This design was run with a modified .lib file in place of the original IHP SG13G2 PDK's. Gate delays, capacitances and power were changed (see the excerpt below), so these are not the results of the original IHP SG13G2. The PDK's .lef, .gds and wire RC files are unchanged.

`config.mk`:
```
export PLATFORM = ihp-sg13g2
export DESIGN_NAME = mem_stage
export DESIGN_NICKNAME = d
export VERILOG_FILES = /design/src/rtl/mem_stage_pkg.sv /design/src/rtl/mem_stage_fsm.sv /design/src/rtl/mem_stage.sv
export SDC_FILE = /design/constraint.sdc
export NUM_CORES = 1
export LEC_CHECK = 0
export BUFFER_PORTS_ARGS = -buffer_cell sg13g2_buf_2
export CAP_MARGIN = 25
export CORE_MARGIN = 18
export CORE_UTILIZATION = 31
export DETAILED_ROUTE_END_ITERATION = 10
export LIB_FILES = /design/modified/sg13g2_stdcell_typ_1p20V_25C.lib
export SYNTH_ARGS = -nofsm -noshare
export SYNTH_HDL_FRONTEND = slang
export SYNTH_SLANG_ARGS = --single-unit
```
`constraint.sdc`:
```
create_clock -name clk -period 0.9 [get_ports clk]
set_clock_uncertainty 0.1 [all_clocks]
set_input_delay 0.09 -clock clk [delete_from_list [all_inputs] [get_ports clk]]
set_output_delay 0.09 -clock clk [all_outputs]
set_load 0.01 [all_outputs]
```
`src/rtl/mem_stage_pkg.sv`:
```
// Shared definitions for the memory stage: control bit positions,
// writeback kinds and access FSM state encoding.
package mem_stage_pkg;

  localparam int DST_W_DEF = 5;

  localparam int MM_LD = 0;
  localparam int MM_ST = 1;

  localparam logic [1:0] WB_NONE = 2'b00;
  localparam logic [1:0] WB_P    = 2'b01;
  localparam logic [1:0] WB_I    = 2'b10;
  localparam logic [1:0] WB_F    = 2'b11;

  typedef enum logic {
    S_IDLE   = 1'b0,
    S_ACCESS = 1'b1
  } mm_state_e;

  // A memory op is unusable if it is both load and store or misaligned.
  function automatic logic mem_bad(
    input logic [3:0] mm,
    input logic [1:0] lsb
  );
    logic is_mem;
    is_mem = mm[MM_LD] | mm[MM_ST];
    return is_mem & ((mm[MM_LD] & mm[MM_ST]) | (lsb != 2'b00));
  endfunction

endpackage

```
`src/rtl/mem_stage_fsm.sv`:
```
// Data-memory access sequencer: request, ack wait, timeout and fault.
// Owns the request line and the stall seen by upstream stages.
module mem_access_fsm
  import mem_stage_pkg::*;
#(
  parameter int TIMEOUT = 15
) (
  input  logic clk,
  input  logic rst,
  input  logic start_i,
  input  logic bad_i,
  input  logic ack_i,
  output logic busy_o,
  output logic req_o,
  output logic done_o,
  output logic abort_o,
  output logic fault_o
);

  localparam int CW = $clog2(TIMEOUT + 1);

  mm_state_e     state_q, state_d;
  logic [CW-1:0] cnt_q, cnt_d;
  logic          req_q, req_d;
  logic          fault_q, fault_d;

  always_ff @(posedge clk) begin
    if (!rst) begin
      state_q <= S_IDLE;
      cnt_q   <= '0;
      req_q   <= 1'b0;
      fault_q <= 1'b0;
    end else begin
      state_q <= state_d;
      cnt_q   <= cnt_d;
      req_q   <= req_d;
      fault_q <= fault_d;
    end
  end

  always_comb begin
    state_d = state_q;
    cnt_d   = cnt_q;
    req_d   = req_q;
    fault_d = 1'b0;
    done_o  = 1'b0;
    abort_o = 1'b0;
    unique case (state_q)
      S_IDLE: begin
        cnt_d   = '0;
        fault_d = bad_i;
        if (start_i) begin
          state_d = S_ACCESS;
          req_d   = 1'b1;
        end
      end
      S_ACCESS: begin
        if (ack_i) begin
          done_o  = 1'b1;
          state_d = S_IDLE;
          req_d   = 1'b0;
          cnt_d   = '0;
        // The edge that would bring the count to TIMEOUT aborts.
        end else if (cnt_q == CW'(TIMEOUT - 1)) begin
          abort_o = 1'b1;
          fault_d = 1'b1;
          state_d = S_IDLE;
          req_d   = 1'b0;
          cnt_d   = '0;
        end else begin
          cnt_d = cnt_q + 1'b1;
        end
      end
      default: begin
        state_d = S_IDLE;
        req_d   = 1'b0;
        cnt_d   = '0;
      end
    endcase
  end

  assign busy_o  = (state_q == S_ACCESS);
  assign req_o   = req_q;
  assign fault_o = fault_q;

endmodule

```
`src/rtl/mem_stage.sv`:
```
// Memory pipeline stage: EX/MM and MM/WB registers around the
// req/ack data-memory port, with forwarding back to EX.
module mem_stage
  import mem_stage_pkg::*;
#(
  parameter int TIMEOUT = 15,
  parameter int DST_W   = DST_W_DEF
) (
  input  logic             clk,
  input  logic             rst,
  input  logic             in_valid,
  input  logic [3:0]       MM,
  input  logic [DST_W-1:0] dst,
  input  logic             result_P,
  input  logic [31:0]      result_I,
  input  logic [31:0]      result_F,
  input  logic [31:0]      Wdata,
  output logic             stall_mm,
  output logic             pval_mm,
  output logic [31:0]      rval_mm,
  output logic [31:0]      fval_mm,
  output logic             fwd_ok,
  output logic             dmem_req,
  output logic             dmem_we,
  output logic [31:0]      dmem_addr,
  output logic [31:0]      dmem_wdata,
  input  logic             dmem_ack,
  input  logic [31:0]      dmem_rdata,
  output logic             wb_valid,
  output logic [1:0]       wb_kind,
  output logic [DST_W-1:0] wb_dst,
  output logic             wb_P,
  output logic [31:0]      wb_I,
  output logic [31:0]      wb_F,
  output logic             fault
);

  logic             ex_v_q, ex_bad_q;
  logic [3:0]       ex_mm_q;
  logic [DST_W-1:0] ex_dst_q;
  logic             ex_p_q;
  logic [31:0]      ex_i_q, ex_f_q, ex_wd_q;

  logic             wb_v_q, wb_p_q;
  logic [1:0]       wb_kind_q;
  logic [DST_W-1:0] wb_dst_q;
  logic [31:0]      wb_i_q, wb_f_q;

  logic cap, bad_in, start, busy, done, abort;
  logic ex_v_d, wb_v_d, wb_ld;

  assign cap    = in_valid & ~stall_mm;
  assign bad_in = mem_bad(MM, result_I[1:0]);
  assign start  = cap & (MM[MM_LD] | MM[MM_ST]) & ~bad_in;

  mem_access_fsm #(
    .TIMEOUT(TIMEOUT)
  ) u_fsm (
    .clk    (clk),
    .rst    (rst),
    .start_i(start),
    .bad_i  (cap & bad_in),
    .ack_i  (dmem_ack),
    .busy_o (busy),
    .req_o  (dmem_req),
    .done_o (done),
    .abort_o(abort),
    .fault_o(fault)
  );

  // Non-memory and faulting ops leave MM on the edge after capture.
  assign ex_v_d = cap ? 1'b1 :
                  busy ? (ex_v_q & ~(done | abort)) : 1'b0;
  assign wb_v_d = (~busy & ex_v_q & ~ex_bad_q) | done;
  assign wb_ld  = (~busy & ex_v_q) | done | abort;

  always_ff @(posedge clk) begin
    if (!rst) begin
      ex_v_q    <= 1'b0;
      ex_bad_q  <= 1'b0;
      ex_mm_q   <= '0;
      ex_dst_q  <= '0;
      ex_p_q    <= 1'b0;
      ex_i_q    <= '0;
      ex_f_q    <= '0;
      ex_wd_q   <= '0;
      wb_v_q    <= 1'b0;
      wb_kind_q <= WB_NONE;
      wb_dst_q  <= '0;
      wb_p_q    <= 1'b0;
      wb_i_q    <= '0;
      wb_f_q    <= '0;
    end else begin
      ex_v_q <= ex_v_d;
      if (cap) begin
        ex_bad_q <= bad_in;
        ex_mm_q  <= MM;
        ex_dst_q <= dst;
        ex_p_q   <= result_P;
        ex_i_q   <= result_I;
        ex_f_q   <= result_F;
        ex_wd_q  <= Wdata;
      end
      wb_v_q <= wb_v_d;
      if (wb_ld) begin
        wb_kind_q <= ex_mm_q[3:2];
        wb_dst_q  <= ex_dst_q;
        wb_p_q    <= ex_p_q;
        wb_i_q    <= (done & ex_mm_q[MM_LD]) ? dmem_rdata : ex_i_q;
        wb_f_q    <= ex_f_q;
      end
    end
  end

  assign stall_mm   = busy;
  assign fwd_ok     = ~(busy & ex_mm_q[MM_LD]);
  assign pval_mm    = ex_p_q;
  assign rval_mm    = ex_i_q;
  assign fval_mm    = ex_f_q;
  assign dmem_we    = dmem_req & ex_mm_q[MM_ST];
  assign dmem_addr  = ex_i_q;
  assign dmem_wdata = ex_wd_q;

  assign wb_valid = wb_v_q;
  assign wb_kind  = wb_kind_q;
  assign wb_dst   = wb_dst_q;
  assign wb_P     = wb_p_q;
  assign wb_I     = wb_i_q;
  assign wb_F     = wb_f_q;

endmodule
```
`ihp-sg13g2_excerpts/config.mk`:
```
# Excerpt of ihp-sg13g2/config.mk
# The design's config.mk overrides what is set with ?=.
export DONT_USE_CELLS += \
sg13g2_lgcp_1 \
sg13g2_sighold \
sg13g2_slgcp_1 \
sg13g2_dfrbp_2
export IO_PLACER_V ?= Metal2
export IO_PLACER_H ?= Metal3
export CORE_MARGIN ?= 17.5
export PLACE_DENSITY ?= 0.65
export MIN_ROUTING_LAYER    ?= Metal2
export MAX_ROUTING_LAYER    ?= Metal5
```
`ihp-sg13g2_excerpts/tech.lef`:
```
# Excerpt of ihp-sg13g2/lef/sg13g2_tech.lef
LAYER Metal1
  TYPE ROUTING ;
  DIRECTION HORIZONTAL ;
  PITCH 0.42 ;
  WIDTH 0.16 ;
END Metal1
LAYER Metal2
  TYPE ROUTING ;
  DIRECTION VERTICAL ;
  PITCH 0.48 ;
  WIDTH 0.20 ;
END Metal2
LAYER Metal3
  TYPE ROUTING ;
  DIRECTION HORIZONTAL ;
  PITCH 0.42 ;
  WIDTH 0.20 ;
END Metal3
LAYER Metal4
  TYPE ROUTING ;
  DIRECTION VERTICAL ;
  PITCH 0.48 ;
  WIDTH 0.20 ;
END Metal4
LAYER Metal5
  TYPE ROUTING ;
  DIRECTION HORIZONTAL ;
  PITCH 0.42 ;
  WIDTH 0.20 ;
END Metal5
# Excerpt of ihp-sg13g2/lef/sg13g2_stdcell.lef
SITE CoreSite
  CLASS CORE ;
  SIZE 0.48 BY 3.78 ;
END CoreSite
```
`ihp-sg13g2_excerpts/setRC.tcl`:
```
# Excerpt of ihp-sg13g2/setRC.tcl
# kohm/um and pF/um, for estimates until the routed wires are extracted.
set_layer_rc -layer Metal2 -resistance 2.53519E-03 -capacitance 1.69121E-04
set_layer_rc -layer Metal3 -resistance 1.54329E-03 -capacitance 1.82832E-04
set_layer_rc -layer Metal4 -resistance 6.31424E-04 -capacitance 1.66454E-04
set_layer_rc -layer Metal5 -resistance 6.84051E-04 -capacitance 8.57431E-05
set_wire_rc -signal -resistance 2.07259E-03 -capacitance 1.73072E-04
set_wire_rc -clock -resistance 2.48603E-03 -capacitance 1.44812E-04
```
`ihp-sg13g2_excerpts/modified/cells.lib`:
```
/* Modified .lib (not the original IHP SG13G2 values) */
/* Excerpt of the modified library that the flow read. Cells: for some kinds of gate, the type with
   the most instances after synthesis of run 1. It also covers part of the worst setup path after
   synthesis of run 1. Some of that path's arcs have their delay table, with only the index points
   near the path's slews and loads. Of an arc's conditions, only those that set its delay on the
   path are kept. The other tables are samples, cut to their first index points. Everything else is
   left out. */
/* /design/modified/sg13g2_stdcell_typ_1p20V_25C.lib (modified) */
library (sg13g2_stdcell_typ_1p20V_25C) {
  delay_model : table_lookup;
  capacitive_load_unit (1,pf);
  leakage_power_unit : "1pW";
  time_unit : "1ns";
  voltage_unit : "1V";
  nom_voltage : 1.2;
  power_lut_template (POWER_7x7ds1) {
    variable_1 : input_transition_time;
    variable_2 : total_output_net_capacitance;
  }
  lu_table_template (TIMING_DELAY_7x7ds1) {
    variable_1 : input_net_transition;
    variable_2 : total_output_net_capacitance;
  }
  power_lut_template (passive_POWER_7x1ds1) {
    variable_1 : input_transition_time;
  }
  cell (sg13g2_a21oi_1) {
    area : 9.072;
    cell_leakage_power : 129.359;
    pin (Y) {
      direction : "output";
      function : "!((A1*A2)+B1)";
      max_capacitance : 0.3;
      timing () {
        related_pin : "A1";
        timing_sense : negative_unate;
        timing_type : combinational;
        cell_rise (TIMING_DELAY_7x7ds1) {
          index_1 ("0.0186, 0.0966, 0.174");
          index_2 ("0.001, 0.0234, 0.039");
          values ( \
            "0.0286152, 0.109009, 0.163929", \
            "0.0443152, 0.128809, 0.183988", \
            "0.0529093, 0.145456, 0.201337" \
          );
        }
      }
      internal_power () {
        related_pin : "B1";
        rise_power (POWER_7x7ds1) {
          index_1 ("0.0186, 0.0966, 0.174");
          index_2 ("0.001, 0.0234");
          values ( \
            "0.0014772, 0.00177194", \
            "0.00143805, 0.00160801", \
            "0.00153949, 0.00155758" \
          );
        }
      }
    }
    pin (A1) {
      direction : "input";
      capacitance : 0.00283308;
      rise_capacitance : 0.00280676;
      fall_capacitance : 0.0028594;
    }
    pin (A2) {
      direction : "input";
      capacitance : 0.00286652;
      rise_capacitance : 0.00291007;
      fall_capacitance : 0.00282297;
    }
    pin (B1) {
      direction : "input";
      capacitance : 0.00270559;
      rise_capacitance : 0.00277187;
      fall_capacitance : 0.00263932;
    }
  }
  cell (sg13g2_and2_1) {
    area : 9.072;
    cell_leakage_power : 103.208;
    pin (X) {
      direction : "output";
      function : "(A*B)";
      max_capacitance : 0.3;
      timing () {
        related_pin : "A";
        timing_sense : positive_unate;
        timing_type : combinational;
        cell_rise (TIMING_DELAY_7x7ds1) {
          index_1 ("0.0186, 0.0966, 0.174");
          index_2 ("0.001, 0.0234");
          values ( \
            "0.0437563, 0.0891541", \
            "0.0650016, 0.111042", \
            "0.0789433, 0.125529" \
          );
        }
      }
    }
    pin (A) {
      direction : "input";
      capacitance : 0.00233916;
      rise_capacitance : 0.00234082;
      fall_capacitance : 0.00233748;
    }
    pin (B) {
      direction : "input";
      capacitance : 0.00233323;
      rise_capacitance : 0.00238234;
      fall_capacitance : 0.00228412;
    }
  }
  cell (sg13g2_buf_1) {
    area : 7.2576;
    cell_leakage_power : 80.5314;
    pin (X) {
      direction : "output";
      function : "A";
      max_capacitance : 0.3;
    }
    pin (A) {
      direction : "input";
      capacitance : 0.00219549;
      rise_capacitance : 0.00222395;
      fall_capacitance : 0.00216703;
    }
  }
  cell (sg13g2_buf_4) {
    area : 14.5152;
    pin (X) {
      direction : "output";
      function : "A";
      max_capacitance : 1.2;
      timing () {
        related_pin : "A";
        timing_sense : positive_unate;
        timing_type : combinational;
        cell_fall (TIMING_DELAY_7x7ds1) {
          index_1 ("0.0186, 0.0966, 0.174");
          index_2 ("0.001, 0.0936");
          values ( \
            "0.0337201, 0.0683888", \
            "0.0539164, 0.0891297", \
            "0.0672435, 0.103583" \
          );
        }
      }
    }
    pin (A) {
      direction : "input";
      capacitance : 0.00359109;
      rise_capacitance : 0.00374342;
      fall_capacitance : 0.00343876;
    }
  }
  cell (sg13g2_buf_8) {
    area : 23.5872;
    pin (X) {
      direction : "output";
      function : "A";
      max_capacitance : 2.4;
      timing () {
        related_pin : "A";
        timing_sense : positive_unate;
        timing_type : combinational;
        cell_rise (TIMING_DELAY_7x7ds1) {
          index_1 ("0.0186, 0.0966");
          index_2 ("0.001, 0.1872");
          values ( \
            "0.03017, 0.0695039", \
            "0.0505864, 0.0905553" \
          );
        }
      }
    }
    pin (A) {
      direction : "input";
      capacitance : 0.00830881;
      rise_capacitance : 0.00844758;
      fall_capacitance : 0.00817004;
    }
  }
  cell (sg13g2_dfrbpq_1) {
    area : 48.9888;
    cell_leakage_power : 576.883;
    pin (Q) {
      direction : "output";
      function : "IQ";
      max_capacitance : 0.3;
      timing () {
        related_pin : "CLK";
        timing_sense : non_unate;
        timing_type : rising_edge;
        cell_rise (TIMING_DELAY_7x7ds1) {
          index_1 ("0.0186, 0.0966, 0.174");
          index_2 ("0.001, 0.0234");
          values ( \
            "0.143807, 0.203832", \
            "0.178372, 0.238926", \
            "0.201988, 0.26243" \
          );
        }
      }
    }
    pin (CLK) {
      direction : "input";
      capacitance : 0.00290816;
      rise_capacitance : 0.00311782;
      fall_capacitance : 0.00266357;
      internal_power () {
        rise_power (passive_POWER_7x1ds1) {
          index_1 ("0.0186, 0.0966, 0.174");
          values ( \
            "0.00718042, 0.00692933, 0.00694648" \
          );
        }
      }
    }
    pin (D) {
      direction : "input";
      capacitance : 0.0014906;
      rise_capacitance : 0.00148001;
      fall_capacitance : 0.00150121;
    }
    pin (RESET_B) {
      direction : "input";
      capacitance : 0.00534099;
      rise_capacitance : 0.00535142;
      fall_capacitance : 0.0053323;
    }
    ff (IQ,IQN) {
      clear : "RESET_B'";
      clocked_on : "CLK";
      next_state : "D";
    }
  }
  cell (sg13g2_inv_1) {
    area : 5.4432;
    cell_leakage_power : 92.6147;
    pin (Y) {
      direction : "output";
      function : "!(A)";
      max_capacitance : 0.3;
      timing () {
        related_pin : "A";
        timing_sense : negative_unate;
        timing_type : combinational;
        cell_rise (TIMING_DELAY_7x7ds1) {
          index_1 ("0.0186, 0.0966, 0.174");
          index_2 ("0.001, 0.0234, 0.039");
          values ( \
            "0.0108993, 0.0449954, 0.0679126", \
            "0.0211117, 0.0675109, 0.0913413", \
            "0.0262134, 0.0853459, 0.111956" \
          );
        }
      }
    }
    pin (A) {
      direction : "input";
      capacitance : 0.00306817;
      rise_capacitance : 0.00312354;
      fall_capacitance : 0.00301281;
    }
  }
  cell (sg13g2_mux2_1) {
    area : 18.144;
    cell_leakage_power : 364.582;
    pin (X) {
      direction : "output";
      function : "(!S*A0)+(S*A1)";
      max_capacitance : 0.3;
      timing () {
        related_pin : "S";
        timing_sense : negative_unate;
        timing_type : combinational;
        when : "(A0 * !A1)";
        cell_rise (TIMING_DELAY_7x7ds1) {
          index_1 ("0.0186, 0.0966");
          index_2 ("0.001, 0.0234, 0.039");
          values ( \
            "0.11094, 0.177412, 0.219348", \
            "0.142908, 0.209481, 0.25143" \
          );
        }
      }
    }
    pin (A0) {
      direction : "input";
      capacitance : 0.00369813;
      rise_capacitance : 0.0037546;
      fall_capacitance : 0.00364165;
    }
    pin (A1) {
      direction : "input";
      capacitance : 0.00383653;
      rise_capacitance : 0.00389278;
      fall_capacitance : 0.00378029;
    }
    pin (S) {
      direction : "input";
      capacitance : 0.00671691;
      rise_capacitance : 0.00677846;
      fall_capacitance : 0.00665536;
    }
  }
  cell (sg13g2_nand2_1) {
    area : 7.2576;
    cell_leakage_power : 118.619;
    pin (Y) {
      direction : "output";
      function : "!(A*B)";
      max_capacitance : 0.3;
      internal_power () {
        related_pin : "B";
        rise_power (POWER_7x7ds1) {
          index_1 ("0.0186, 0.0966");
          index_2 ("0.001, 0.0234, 0.039");
          values ( \
            "0.00166879, 0.00179501, 0.0017739", \
            "0.00153828, 0.00167855, 0.001683" \
          );
        }
      }
    }
    pin (A) {
      direction : "input";
      capacitance : 0.0032611;
      rise_capacitance : 0.00330823;
      fall_capacitance : 0.00321397;
    }
    pin (B) {
      direction : "input";
      capacitance : 0.00336528;
      rise_capacitance : 0.00349851;
      fall_capacitance : 0.00323203;
    }
  }
  cell (sg13g2_nand3_1) {
    area : 9.072;
    pin (Y) {
      direction : "output";
      function : "!(A*B*C)";
      max_capacitance : 0.3;
      timing () {
        related_pin : "B";
        timing_sense : negative_unate;
        timing_type : combinational;
        cell_fall (TIMING_DELAY_7x7ds1) {
          index_1 ("0.0186, 0.0966");
          index_2 ("0.001, 0.0234");
          values ( \
            "0.043185, 0.152801", \
            "0.0642337, 0.180683" \
          );
        }
      }
    }
    pin (A) {
      direction : "input";
      capacitance : 0.00325414;
      rise_capacitance : 0.00329479;
      fall_capacitance : 0.00321349;
    }
    pin (B) {
      direction : "input";
      capacitance : 0.00340072;
      rise_capacitance : 0.00351985;
      fall_capacitance : 0.0032816;
    }
    pin (C) {
      direction : "input";
      capacitance : 0.00336646;
      rise_capacitance : 0.00350328;
      fall_capacitance : 0.00322964;
    }
  }
  cell (sg13g2_nor3_1) {
    area : 9.072;
    pin (Y) {
      direction : "output";
      function : "!(A+B+C)";
      max_capacitance : 0.3;
      timing () {
        related_pin : "B";
        timing_sense : negative_unate;
        timing_type : combinational;
        cell_rise (TIMING_DELAY_7x7ds1) {
          index_1 ("0.0186, 0.0966");
          index_2 ("0.001, 0.0234, 0.039");
          values ( \
            "0.0499302, 0.189115, 0.28485", \
            "0.067538, 0.209226, 0.305218" \
          );
        }
      }
    }
    pin (A) {
      direction : "input";
      capacitance : 0.00286043;
      rise_capacitance : 0.00282162;
      fall_capacitance : 0.00289923;
    }
    pin (B) {
      direction : "input";
      capacitance : 0.00287115;
      rise_capacitance : 0.00286202;
      fall_capacitance : 0.00288029;
    }
    pin (C) {
      direction : "input";
      capacitance : 0.00275382;
      rise_capacitance : 0.00282737;
      fall_capacitance : 0.00268027;
    }
  }
  cell (sg13g2_nor3_2) {
    area : 16.3296;
    cell_leakage_power : 271.137;
    pin (Y) {
      direction : "output";
      function : "!(A+B+C)";
      max_capacitance : 0.6;
      timing () {
        related_pin : "C";
        timing_sense : negative_unate;
        timing_type : combinational;
        cell_fall (TIMING_DELAY_7x7ds1) {
          index_1 ("0.0186, 0.0966, 0.174");
          index_2 ("0.001, 0.0468");
          values ( \
            "0.0153411, 0.0525272", \
            "0.0303733, 0.0850227", \
            "0.0380734, 0.109338" \
          );
        }
      }
    }
    pin (A) {
      direction : "input";
      capacitance : 0.00547171;
      rise_capacitance : 0.00540921;
      fall_capacitance : 0.0055342;
    }
    pin (B) {
      direction : "input";
      capacitance : 0.00546421;
      rise_capacitance : 0.00546264;
      fall_capacitance : 0.00546577;
    }
    pin (C) {
      direction : "input";
      capacitance : 0.00529326;
      rise_capacitance : 0.00545599;
      fall_capacitance : 0.00513051;
    }
  }
  cell (sg13g2_o21ai_1) {
    area : 9.072;
    cell_leakage_power : 111.443;
    pin (Y) {
      direction : "output";
      function : "!((A1+A2)*B1)";
      max_capacitance : 0.3;
      timing () {
        related_pin : "A1";
        timing_sense : negative_unate;
        timing_type : combinational;
        cell_rise (TIMING_DELAY_7x7ds1) {
          index_1 ("0.0186, 0.0966, 0.174");
          index_2 ("0.001, 0.0234, 0.039");
          values ( \
            "0.062831, 0.210209, 0.311125", \
            "0.0896274, 0.24067, 0.341852", \
            "0.107051, 0.266739, 0.368291" \
          );
        }
      }
    }
    pin (A1) {
      direction : "input";
      capacitance : 0.00333783;
      rise_capacitance : 0.00342954;
      fall_capacitance : 0.00324613;
    }
    pin (A2) {
      direction : "input";
      capacitance : 0.00330719;
      rise_capacitance : 0.00349226;
      fall_capacitance : 0.00312212;
    }
    pin (B1) {
      direction : "input";
      capacitance : 0.00317753;
      rise_capacitance : 0.00326662;
      fall_capacitance : 0.00308844;
    }
  }
  cell (sg13g2_or2_1) {
    area : 9.072;
    cell_leakage_power : 127.533;
    pin (X) {
      direction : "output";
      function : "(A+B)";
      max_capacitance : 0.3;
      timing () {
        related_pin : "A";
        timing_sense : positive_unate;
        timing_type : combinational;
        cell_rise (TIMING_DELAY_7x7ds1) {
          index_1 ("0.0186, 0.0966, 0.174");
          index_2 ("0.001, 0.0234");
          values ( \
            "0.0496027, 0.10766", \
            "0.0823068, 0.140825", \
            "0.103397, 0.16268" \
          );
        }
      }
    }
    pin (A) {
      direction : "input";
      capacitance : 0.00274031;
      rise_capacitance : 0.00272982;
      fall_capacitance : 0.00275079;
    }
    pin (B) {
      direction : "input";
      capacitance : 0.0025498;
      rise_capacitance : 0.00260735;
      fall_capacitance : 0.00249225;
    }
  }
  cell (sg13g2_tiehi) {
    area : 7.2576;
    cell_leakage_power : 87.6798;
    pin (L_HI) {
      direction : "output";
      function : "1";
    }
  }
  cell (sg13g2_xor2_1) {
    area : 14.5152;
    cell_leakage_power : 140.461;
    pin (X) {
      direction : "output";
      function : "(A^B)";
      max_capacitance : 0.3;
      timing () {
        related_pin : "A";
        timing_sense : non_unate;
        timing_type : combinational;
        cell_rise (TIMING_DELAY_7x7ds1) {
          index_1 ("0.0186, 0.0966");
          index_2 ("0.001, 0.0234, 0.039");
          values ( \
            "0.0581389, 0.18876, 0.278223", \
            "0.0864662, 0.221529, 0.311283" \
          );
        }
      }
    }
    pin (A) {
      direction : "input";
      capacitance : 0.00528565;
      rise_capacitance : 0.00534856;
      fall_capacitance : 0.00522273;
    }
    pin (B) {
      direction : "input";
      capacitance : 0.00472476;
      rise_capacitance : 0.00479943;
      fall_capacitance : 0.00465009;
    }
  }
}
```
Results with the modified .lib:
[Use of the excerpt's cells after synthesis of run 1]
Cells by type
  dfrbpq_1: count 188, area 9209.9 um^2
  a21oi_1: count 183, area 1660.2 um^2
  nand2_1: count 111, area 805.6 um^2
  buf_1: count 73, area 529.8 um^2
  nand3_1: count 43, area 390.1 um^2
  o21ai_1: count 40, area 362.9 um^2
  nor3_2: count 35, area 571.5 um^2
  mux2_1: count 32, area 580.6 um^2
  nor3_1: count 29, area 263.1 um^2
  buf_8: count 7, area 165.1 um^2
  buf_4: count 6, area 87.1 um^2
  xor2_1: count 3, area 43.5 um^2
  inv_1: count 3, area 16.3 um^2
  and2_1: count 2, area 18.1 um^2
  or2_1: count 1, area 9.1 um^2
  tiehi: count 1, area 7.3 um^2
  types not in the excerpt (11): count 154, area 1547.6 um^2
  total: count 911, area 16267.9 um^2

[Worst setup path after synthesis of run 1, arc by arc]
No wires, ideal clock.
Start of the path
  kind: register to register
  launch clock arrival: 0.0000 ns
Arcs
  dfrbpq_1: pins CLK->Q, edges rise->rise, slew at the input 0.0000 ns, load capacitance 0.0184 pF, cell delay 0.1822 ns
  buf_8: pins A->X, edges rise->rise, slew at the input 0.0774 ns, load capacitance 0.0308 pF, cell delay 0.0519 ns
  nand3_1: pins B->Y, edges rise->fall, slew at the input 0.0169 ns, load capacitance 0.0034 pF, cell delay 0.0546 ns
  buf_4: pins A->X, edges fall->fall, slew at the input 0.0471 ns, load capacitance 0.0621 pF, cell delay 0.0641 ns
  buf_16: pins A->X, edges fall->fall, slew at the input 0.0331 ns, load capacitance 0.0666 pF, cell delay 0.0441 ns
  mux2_1: pins S->X, edges fall->rise, slew at the input 0.0155 ns, load capacitance 0.0055 pF, cell delay 0.1229 ns
  nor3_2: pins C->Y, edges rise->fall, slew at the input 0.0414 ns, load capacitance 0.0029 pF, cell delay 0.0215 ns
  nor3_1: pins B->Y, edges fall->rise, slew at the input 0.0258 ns, load capacitance 0.0015 pF, cell delay 0.0545 ns
At the end point
  arrival: 0.5960 ns
  required time: 0.6868 ns
  path slack: 0.0908 ns

Results with the modified .lib:
==> run_results.csv, run 1 <==
group,metric,value,unit
synth,synth_cell_types,27,
drt,via_per_inst,5.111,
min_path,hold_path_class,"primary input to flop",
die,core,51820,um^2
pwr,p_per_area,639.0,nW/um^2
worst_setup_path,rr_worst_depth,8,
pwr,internal_power,0.01174,W
cts,cts_tree,"built",
worst_setup_path,path_common_cell,"buf_8",
cells_and_area,final_util,47.35,%
worst_setup_path,critPathBufInv,4,
worst_setup_path,crit_family,"buffers and inverters",
grt,grt_max_degree,17,
drt,totalWireLength,44750,um
worst_setup_path,arrival,0.82,ns
die,rows,60,
pwr,power.switching,0.003933,W
placed_design,hpwl,34000,um
cts,numCtsBuffers,49,
min_path,hp-start,"in_valid",
worst_setup_path,critPathKind,"flop to flop",
drt,ant_nets,0,
synth,synth_cells,911,
drt,drt-initial-drc-count,342,
sta,slew_headroom,92.97,%
cells_and_area,mostFrequentLayoutCells,"buf_2, tiehi, dfrbpq_1, a21oi_1, nand2_1",
cts,insertion_delay,0.18,ns
pwr,pwr-share-seq,50.5,%
sta,max_freq,1172,MHz
sta,tightest_slew,0.1764,ns
drt,drt-pass1-iter-count,4,
pwr,ir_worst_vdd,7.806,mV
sta,drv_fanout,1,
grt,gr-usage-metal4,0.1658,%
cells_and_area,nets,1792,
drt,wire_per_inst,27.09,um
cells_and_area,areaGrowthSynthToFinish,50.83,%
worst_setup_path,endpoint_kind,"flop",
worst_setup_path,critPathLaunchType,"flop",
worst_setup_path,worst-path-max-fanout,8,
worst_setup_path,r2r-end,"wb_dst[2]",
worst_setup_path,critPathRequiredTime,0.87,ns
sta,drv_slew,0,
min_path,whs_endpoint,"ex_v_q",
grt,metal2_usage,19.92,%
sta,grt_setup_unrepaired,"no",
cts,cts_buffer_depth,3,
sta,timing.hold.ws,0.04703,ns
grt,grt_pass1_vias,8795,
synth,seq_area_frac_synth,56.61,%
worst_setup_path,ff2ff_setup_slack,0.05,ns
run,drv_cap,0,
cts,cts_num_sinks,188,
synth,avgSynthCellArea,17.86,um^2
cts,h-tree-depth,5,
drt,vias,8443,
die,die_w,265.1,um
synth,syn-cell-area,16270,um^2
die,tap_cells,0,
die,die-area,70270,um^2
cts,clkSlewWorstSetupHoldPaths,0.02,ns
pwr,p_comb_share,11.4,%
sta,finalCritPeriodShare,94.82,%
cells_and_area,drive_gt1_share,30.27,%
worst_setup_path,critPathMaxStageDelay,0.17,ns
grt,antenna_found_initial,0,
worst_setup_path,timing.rr.start,"u_fsm.cnt_q[2]",
pwr,p_leak,2656,nW
placed_design,port_buffers,348,
die,die_height,265.1,um
grt,track_usage,8.120,%
status,violations,"max-fanout violations",
pwr,clock_power_share,38.1,%
worst_setup_path,critical_path.cell_chain,"and2_2 -> a21o_1 -> buf_8 -> buf_8 -> buf_1 -> buf_8 -> nand3_1 -> a21oi_1",
synth,synth_seq_cells,188,
grt,grt.overflow.total,0,
sta,final.min_clock_period,0.8534,ns
grt,grt_pass1_wl,65400,um
worst_setup_path,crit_slowest_cell,"dfrbpq_2",
min_path,hold_depth,5,
grt,metal3_usage,13.07,%
sta,hold_viol_final,0,
sta,setup_viol,0,
die,boundaryPins,349,
die,start_util,31.39,%
pwr,power_switching_share,25.08,%
cells_and_area,final_common_cell,"buf_2",
status,status,"finished with violations",
cells_and_area,diodes,0,
drt,drcViolationCount,0,
sta,fin_setup_tns,0,ns
placed_design,gp_congestion,0.5739,
cts,cts_setup_buffers,0,
grt,busiest_layer,"Metal2",
synth,ys_warn_count,1,
cts,clock-root-buffer,"buf_8",
[synthesized netlist by cell type (all sizes together)]
| library cell | count | share of area (%) |
|---|---|---|
| buf | 114 | 7.3 |
| nor2b | 2 | 0.11 |
| and2 | 2 | 0.11 |
| a21o | 1 | 0.078 |
| nand2b | 108 | 6.0 |
| dfrbpq | 188 | 57 |
| a22oi | 1 | 0.067 |
| xor2 | 3 | 0.27 |
| tiehi | 1 | 0.045 |
| nand2 | 111 | 5.0 |
| nand4 | 1 | 0.067 |
| o21ai | 40 | 2.2 |
| nor2 | 10 | 0.45 |
| xnor2 | 1 | 0.089 |
| a221oi | 1 | 0.089 |
| nand3 | 43 | 2.4 |
| or2 | 1 | 0.056 |
| a21oi | 184 | 10 |
| inv | 3 | 0.10 |
| nor3 | 64 | 5.1 |
| mux2 | 32 | 3.6 |
[per-stage QoR]
stage	setup WS, ns	area (um^2)	std cells	total power (W)
floorplan	0.09080	17630	1098	0.008720
global placement	0.03891	21180	1489	0.009480
detailed placement	-0.05886	21190	1491	0.009512
CTS	0.007731	24490	1652	0.01582
global route	0.0007326	24540	1652	0.01642
finish	0.04660	24540	1652	0.01568
[flip-flops by register name, summed over array words and instances, names as in the netlist, 2 cells and up]
signal and cells:
dmem_addr 32, dmem_wdata 32, ex_dst_q 5, ex_mm_q 4, fval_mm 32, u_fsm.cnt_q 4
wb_F 32, wb_I 32, wb_dst 5, wb_kind 2
[cells by family (layout without fill, tap and decap cells)]
family                    after synthesis  count (layout)  share of synthesized area [%]
and+or+nand+nor                       342             342                          19.30
AOI/OAI and AO/OA                     227             227                          12.76
DFF                                   188             188                          56.61
buffers and inverters                 117             671                          7.361
muxes                                  32              32                          3.569
xor gates and xnor gates                4               4                         0.3569
other                                   1             188                        0.04461
[worst max path at each step]
| stage | depth (start not counted) | slack (ns) | start | to |
|---|---|---|---|---|
| after CTS | 7 | 0.008 | u_fsm.busy_o | wb_F[29] |
| after global routing | 6 | 0.0007 | u_fsm.busy_o | wb_I[14] |
| after detailed placement | 8 | -0.06 | u_fsm.cnt_q[2] | wb_F[22] |
| after global placement | 7 | 0.04 | u_fsm.busy_o | wb_I[25] |
| final | 8 | 0.05 | u_fsm.cnt_q[2] | wb_dst[2] |
| after floorplan | 7 | 0.09 | u_fsm.busy_o | wb_I[10] |
[layer usage]
| layer | up-vias | routed length (um) |
|---|---|---|
| Metal1 | 4503 | - |
| Metal2 | 3798 | 24180 |
| Metal3 | 135 | 19800 |
| Metal4 | 7 | 759 |
| Metal5 | - | 15 |
[area by class of cell]
cell class / count / area (um^2)
clock buffer: 49 / 1504
timing repair buffer: 615 / 6550
multi-input combinational: 605 / 5864
sequential: 188 / 9215
clock inverter: 4 / 21.77
inverter: 3 / 16.33
fill: 3014 / 27280
tie: 188 / 1364
[power groups by stage]
stage                     clock network, W  logic, W  registers, W
after floorplan                          0  0.000744       0.00798
after global placement                   0   0.00154       0.00794
after detailed placement                 0   0.00156       0.00795
after CTS                          0.00614   0.00177       0.00792
after global routing               0.00649   0.00198       0.00796
final                              0.00598   0.00179       0.00792
[tightest hold or removal path, delay by kind of cell]
family          cells  cell delay (ns)
simple gates        2             0.09
buf+inv             2             0.09
compound gates      1             0.02
[repair_timing]
action / 4_1_cts / 5_1_grt
hold buffers: 108 / 0
endpoints found under the hold margin: 115 / 0
pin swaps: 0 / 4
endpoints found under the setup margin: 7 / 79
gates resized for setup: 2 / 15
Power figures use the tool's default switching activity.
==> run 2, diff against run 1 <==
--- a/config.mk
+++ b/config.mk
@@ -11,6 +11,8 @@
 export CORE_UTILIZATION = 31
 export DETAILED_ROUTE_END_ITERATION = 10
 export LIB_FILES = /design/modified/sg13g2_stdcell_typ_1p20V_25C.lib
+export SKIP_CTS_REPAIR_TIMING = 1
+export SLEW_MARGIN = 10
 export SYNTH_ARGS = -nofsm -noshare
 export SYNTH_HDL_FRONTEND = slang
 export SYNTH_SLANG_ARGS = --single-unit
==> constraint.sdc (replaced) <==
create_clock -name clk -period 1 [get_ports clk]
set_clock_uncertainty 0.1 [all_clocks]
set_input_delay 0.1 -clock clk [delete_from_list [all_inputs] [get_ports clk]]
set_output_delay 0.1 -clock clk [all_outputs]
set_load 0.01 [all_outputs]
Results with the modified .lib:
==> run_results.csv, run 2 (synthesis gave the netlist of run 1 again) <==
group,metric,value,unit
pwr,internal_power,0.01053,W
drt,via_per_inst,5.114,
worst_setup_path,critPathMaxStageDelay,0.18,ns
cells_and_area,final_util,46.47,%
status,violations,"max-fanout violations",
cts,cts_tree,"built",
worst_setup_path,ff2ff_setup_slack,0.09,ns
sta,grt_setup_unrepaired,"no",
grt,grt.overflow.total,0,
worst_setup_path,crit_slowest_cell,"dfrbpq_1",
die,die_w,265.1,um
cells_and_area,drive_gt1_share,28.63,%
grt,track_usage,7.714,%
cts,cts_buffer_depth,3,
grt,grt_pass1_vias,8416,
drt,totalWireLength,44190,um
pwr,p_per_area,583.9,nW/um^2
cts,numCtsBuffers,49,
worst_setup_path,timing.rr.start,"u_fsm.busy_o",
cts,insertion_delay,0.18,ns
drt,metal4WireLength,610,um
drt,drcViolationCount,0,
worst_setup_path,endpoint_kind,"flop",
die,die-area,70270,um^2
drt,wire_per_inst,26.98,um
sta,slew_headroom,93.41,%
cells_and_area,nets,1778,
run,drv_cap,0,
drt,drt-initial-drc-count,356,
worst_setup_path,r2r-end,"wb_F[31]",
cells_and_area,areaGrowthSynthToFinish,48.04,%
placed_design,dp.cells,1477,
pwr,p_leak,2704,nW
worst_setup_path,path_common_cell,"buf_1",
cells_and_area,fill_cells,3027,
pwr,power.switching,0.003527,W
sta,max_freq,1097,MHz
status,status,"finished with violations",
worst_setup_path,critPathRequiredTime,0.97,ns
cts,h-tree-depth,5,
worst_setup_path,critPathLaunchType,"flop",
sta,drv_fanout,1,
sta,fin_setup_tns,0,ns
worst_setup_path,critical_path.cell_chain,"buf_2 -> or2_1 -> buf_1 -> buf_1 -> nand3_1 -> a21oi_1",
die,start_util,31.39,%
die,tap_cells,0,
sta,drv_slew,0,
placed_design,port_buffers,348,
sta,hold_viol_final,0,
worst_setup_path,setup.worst_path.start,"u_fsm.busy_o",
cells_and_area,fin_cells,1638,
die,boundaryPins,349,
sta,timing.hold.ws,0.05816,ns
grt,grt_max_degree,17,
worst_setup_path,worst-path-max-fanout,8,
grt,antenna_found_initial,0,
drt,vias,8377,
pwr,clock_power_share,38.3,%
sta,setup_viol,0,
placed_design,gp_congestion,0.5797,
sta,final.min_clock_period,0.9114,ns
placed_design,hpwl,34210,um
drt,wl_metal3,20250,um
cells_and_area,final_common_cell,"buf_2",
pwr,power_switching_share,25.08,%
pwr,pwr-share-seq,50.7,%
worst_setup_path,critPathKind,"flop to flop",
drt,drt-pass1-iter-count,4,
worst_setup_path,crit_end,"wb_F[31]",
die,die_height,265.1,um
drt,ant_nets,0,
worst_setup_path,rr_worst_depth,6,
grt,grt_pass1_wl,61620,um
cts,cts_num_sinks,188,
die,rows,60,
cells_and_area,diodes,0,
cts,clkSlewWorstSetupHoldPaths,0.02,ns
min_path,hold_path_class,"primary input to flop",
cts,clock-root-buffer,"buf_8",
drt,wl_metal2,23330,um
drt,highest_layer,"Metal4",
pwr,ir_worst_vdd,8.296,mV
sta,finalCritPeriodShare,91.14,%
sta,tightest_slew,0.1652,ns
pwr,p_comb_share,11.0,%
die,core,51820,um^2
cells_and_area,mostFrequentLayoutCells,"buf_2, dfrbpq_1, tiehi, a21oi_1, nand2_1",
worst_setup_path,arrival,0.89,ns
-- run 2: cell count changes in the layout (fill, tap and decap cells not counted), moves of 2 or more --
cell / delta
buf_8: -19
buf_1: +10
buf_4: -3
dfrbpq_1: +3
dfrbpq_2: -3
buf_2: -2
-- run 2: worst min path at each step --
stage | startpoint | endpoint | slack, ns | cells past startpoint
after CTS | result_I[18] | dmem_addr[18] | -0.1 | 3
after detailed placement | result_F[6] | fval_mm[6] | 0.11 | 3
final | in_valid | u_fsm.req_o | 0.06 | 5
after global routing | dmem_rdata[19] | wb_I[19] | 0.04 | 4
after global placement | Wdata[9] | dmem_wdata[9] | 0.11 | 3
after floorplan | result_I[0] | dmem_addr[0] | 0.08 | 2
-- run 2: power by group through the flow --
stage / Sequential, W / Clock (W) / Combinational [W]
detailed placement: 0.00716 / 0 / 0.00135
global route: 0.00716 / 0.00587 / 0.00173
finish: 0.00713 / 0.00539 / 0.00155
floorplan: 0.00718 / 0 / 0.000670
global placement: 0.00715 / 0 / 0.00134
CTS: 0.00713 / 0.00553 / 0.00136
-- run 2: routing by layer --
metal / vias up / track usage (%)
Metal3: 109 / 13.26
Metal2: 3798 / 17.98
Metal5: - / 0
Metal4: 0 / 0.03685
Metal1: 4470 / -
-- run 2: cell type report --
type / count / area (um^2) / share of cell area [%]
clock inverter: 4 / 21.77 / 0.09041
tie: 188 / 1364 / 5.666
multi-input combinational: 605 / 5853 / 24.30
timing repair buffer: 601 / 6113 / 25.38
sequential: 188 / 9210 / 38.24
inverter: 3 / 16.33 / 0.06781
clock buffer: 49 / 1504 / 6.246
-- run 2: worst max-delay path, delay by kind of cell (launching register included) --
| family | cells | cell delay (ns) |
|---|---|---|
| AO/OA/AOI/OAI | 1 | 0.04 |
| buffers and inverters | 3 | 0.28 |
| flip-flops | 1 | 0.18 |
| AND/OR/NAND/NOR | 2 | 0.20 |
-- run 2: per-stage QoR --
step | worst slack [ns] | instance area [um^2] | power [W]
finish | 0.08856 | 24080 | 0.01406
global route | 0.003375 | 24080 | 0.01476
CTS | 0.06907 | 22320 | 0.01402
detailed placement | 0.08492 | 20790 | 0.008514
global placement | 0.1061 | 20790 | 0.008493
floorplan | 0.1908 | 17630 | 0.007848
==> run 3, diff against run 2 <==
--- a/config.mk
+++ b/config.mk
@@ -11,6 +11,7 @@
 export CORE_UTILIZATION = 31
 export DETAILED_ROUTE_END_ITERATION = 10
 export LIB_FILES = /design/modified/sg13g2_stdcell_typ_1p20V_25C.lib
+export PLACE_DENSITY = 0.56
 export SKIP_CTS_REPAIR_TIMING = 1
 export SLEW_MARGIN = 10
 export SYNTH_ARGS = -nofsm -noshare
Results with the modified .lib:
==> run_results.csv, run 3 (synthesis gave the netlist of run 1 again) <==
group,metric,value,unit
die,boundaryPins,349,
drt,ant_nets,0,
cts,clock-root-buffer,"buf_8",
drt,wire_per_inst,26.52,um
sta,max_freq,1079,MHz
cells_and_area,areaGrowthSynthToFinish,48.18,%
die,die_w,265.1,um
sta,drv_fanout,1,
die,tap_cells,0,
drt,metal4WireLength,370,um
grt,track_usage,7.638,%
pwr,total_power,0.01409,W
die,start_util,31.39,%
drt,vias,8252,
worst_setup_path,ff2ff_setup_slack,0.10,ns
sta,fin_ws,0.07362,ns
status,status,"finished with violations",
sta,finalCritPeriodShare,92.64,%
drt,drcViolationCount,0,
min_path,hold_path_class,"primary input to flop",
cts,cts_buffer_depth,3,
cells_and_area,mostFrequentLayoutCells,"buf_2, dfrbpq_1, tiehi, a21oi_1, nand2_1",
worst_setup_path,rr_worst_depth,6,
grt,grt_max_degree,17,
worst_setup_path,r2r-end,"wb_I[30]",
placed_design,hpwl,33690,um
grt,grt.overflow.total,0,
cells_and_area,diodes,0,
cts,clkSlewWorstSetupHoldPaths,0.02,ns
sta,fin_setup_tns,0,ns
worst_setup_path,endpoint_kind,"flop",
placed_design,dp_slack,0.08787,ns
drt,drt-pass1-iter-count,4,
cts,numCtsBuffers,49,
grt,grt_pass1_wl,61600,um
sta,final.min_clock_period,0.9264,ns
placed_design,gp_congestion,0.5674,
worst_setup_path,timing.rr.start,"u_fsm.cnt_q[1]",
grt,antenna_found_initial,0,
die,die_height,265.1,um
placed_design,port_buffers,348,
cts,cts_tree,"built",
drt,via_per_inst,5.056,
cells_and_area,final_common_cell,"buf_2",
run,drv_cap,0,
drt,totalWireLength,43280,um
sta,slew_headroom,92.33,%
worst_setup_path,arrival,0.90,ns
cells_and_area,nets,1772,
die,core,51820,um^2
sta,tightest_slew,0.1923,ns
cells_and_area,drive_gt1_share,28.62,%
worst_setup_path,worst-path-max-fanout,4,
pwr,p_leak,2681,nW
cts,cts_num_sinks,188,
worst_setup_path,critPathKind,"primary input to flop",
die,rows,60,
cts,insertion_delay,0.19,ns
drt,wl_metal2,22490,um
worst_setup_path,crit_end,"u_fsm.fault_o",
die,die-area,70270,um^2
pwr,p_per_area,584.6,nW/um^2
worst_setup_path,critPathRequiredTime,0.98,ns
drt,drt-initial-drc-count,330,
worst_setup_path,setup.worst_path.start,"MM[0]",
worst_setup_path,critPathLaunchType,"primary input",
sta,setup_viol,0,
sta,grt_setup_unrepaired,"no",
cts,h-tree-depth,5,
pwr,ir_worst_vdd,11.61,mV
status,violations,"max-fanout violations",
sta,hold_viol_final,0,
drt,wl_metal3,20420,um
sta,drv_slew,0,
grt,grt_pass1_vias,8481,
==> run 3: cell types whose count changed in the layout (fill, tap and decap cells not counted) <==
cell | before | now
buf_1 | 109 | 103
buf_8 | 37 | 41
buf_4 | 3 | 2
dlygate4sd3_1 | 108 | 110
buf_2 | 377 | 372
==> run 3: critical path, stage by stage <==
cell and delay, ns:
dlygate4sd3_1 0.19, buf_2 0.05, nor2_1 0.02, dlygate4sd3_1 0.20, a21oi_1 0.04, dlygate4sd3_1 0.20, nand2_1 0.06, a21oi_1 0.05
==> run 3: per-stage QoR <==
step                util, %  hold slack, ns  std cells  area, um^2
floorplan                 -         0.07613       1098       17630
global placement      40.11          0.1100       1469       20780
detailed placement    40.11          0.1118       1469       20780
CTS                   43.05        -0.09722       1522       22310
global route          46.52         0.01389       1632       24110
finish                46.52         0.05238       1632       24110
==> run 3: area by class of cell <==
class | instances | area [um^2]
Clock buffer | 49 | 1504
Clock inverter | 4 | 21.77
Fill cell | 3087 | 27710
Inverter | 3 | 16.33
Multi-Input combinational cell | 605 | 5853
Sequential cell | 188 | 9210
Tie cell | 188 | 1364
Timing Repair Buffer | 595 | 6136
==> run 3: worst min-delay path by stage <==
stage | startpoint | to | slack [ns] | cells after the start
3_3_place_gp | Wdata[0] | dmem_wdata[0] | 0.11 | 3
6_report | dmem_rdata[24] | wb_I[24] | 0.05 | 4
2_1_floorplan | result_I[0] | dmem_addr[0] | 0.08 | 2
5_1_grt | dmem_rdata[20] | wb_I[20] | 0.01 | 4
4_1_cts | result_I[15] | dmem_addr[15] | -0.1 | 3
3_5_place_dp | Wdata[18] | dmem_wdata[18] | 0.11 | 3
==> run 3: metal layers <==
metal   up-vias  global-route usage (%)  part of all wire, %
Metal5        -                       0                    0
Metal3       52                   13.63                   47
Metal4        0                 0.08598                 0.85
Metal1     4467                       -                    -
Metal2     3733                   17.13                   52
==> run 3: power breakdown <==
group	internal (W)	switching, W	total, W
combinational	0.000647	0.000899	0.00155
sequential	0.00695	0.000179	0.00713
clock	0.00295	0.00247	0.00542
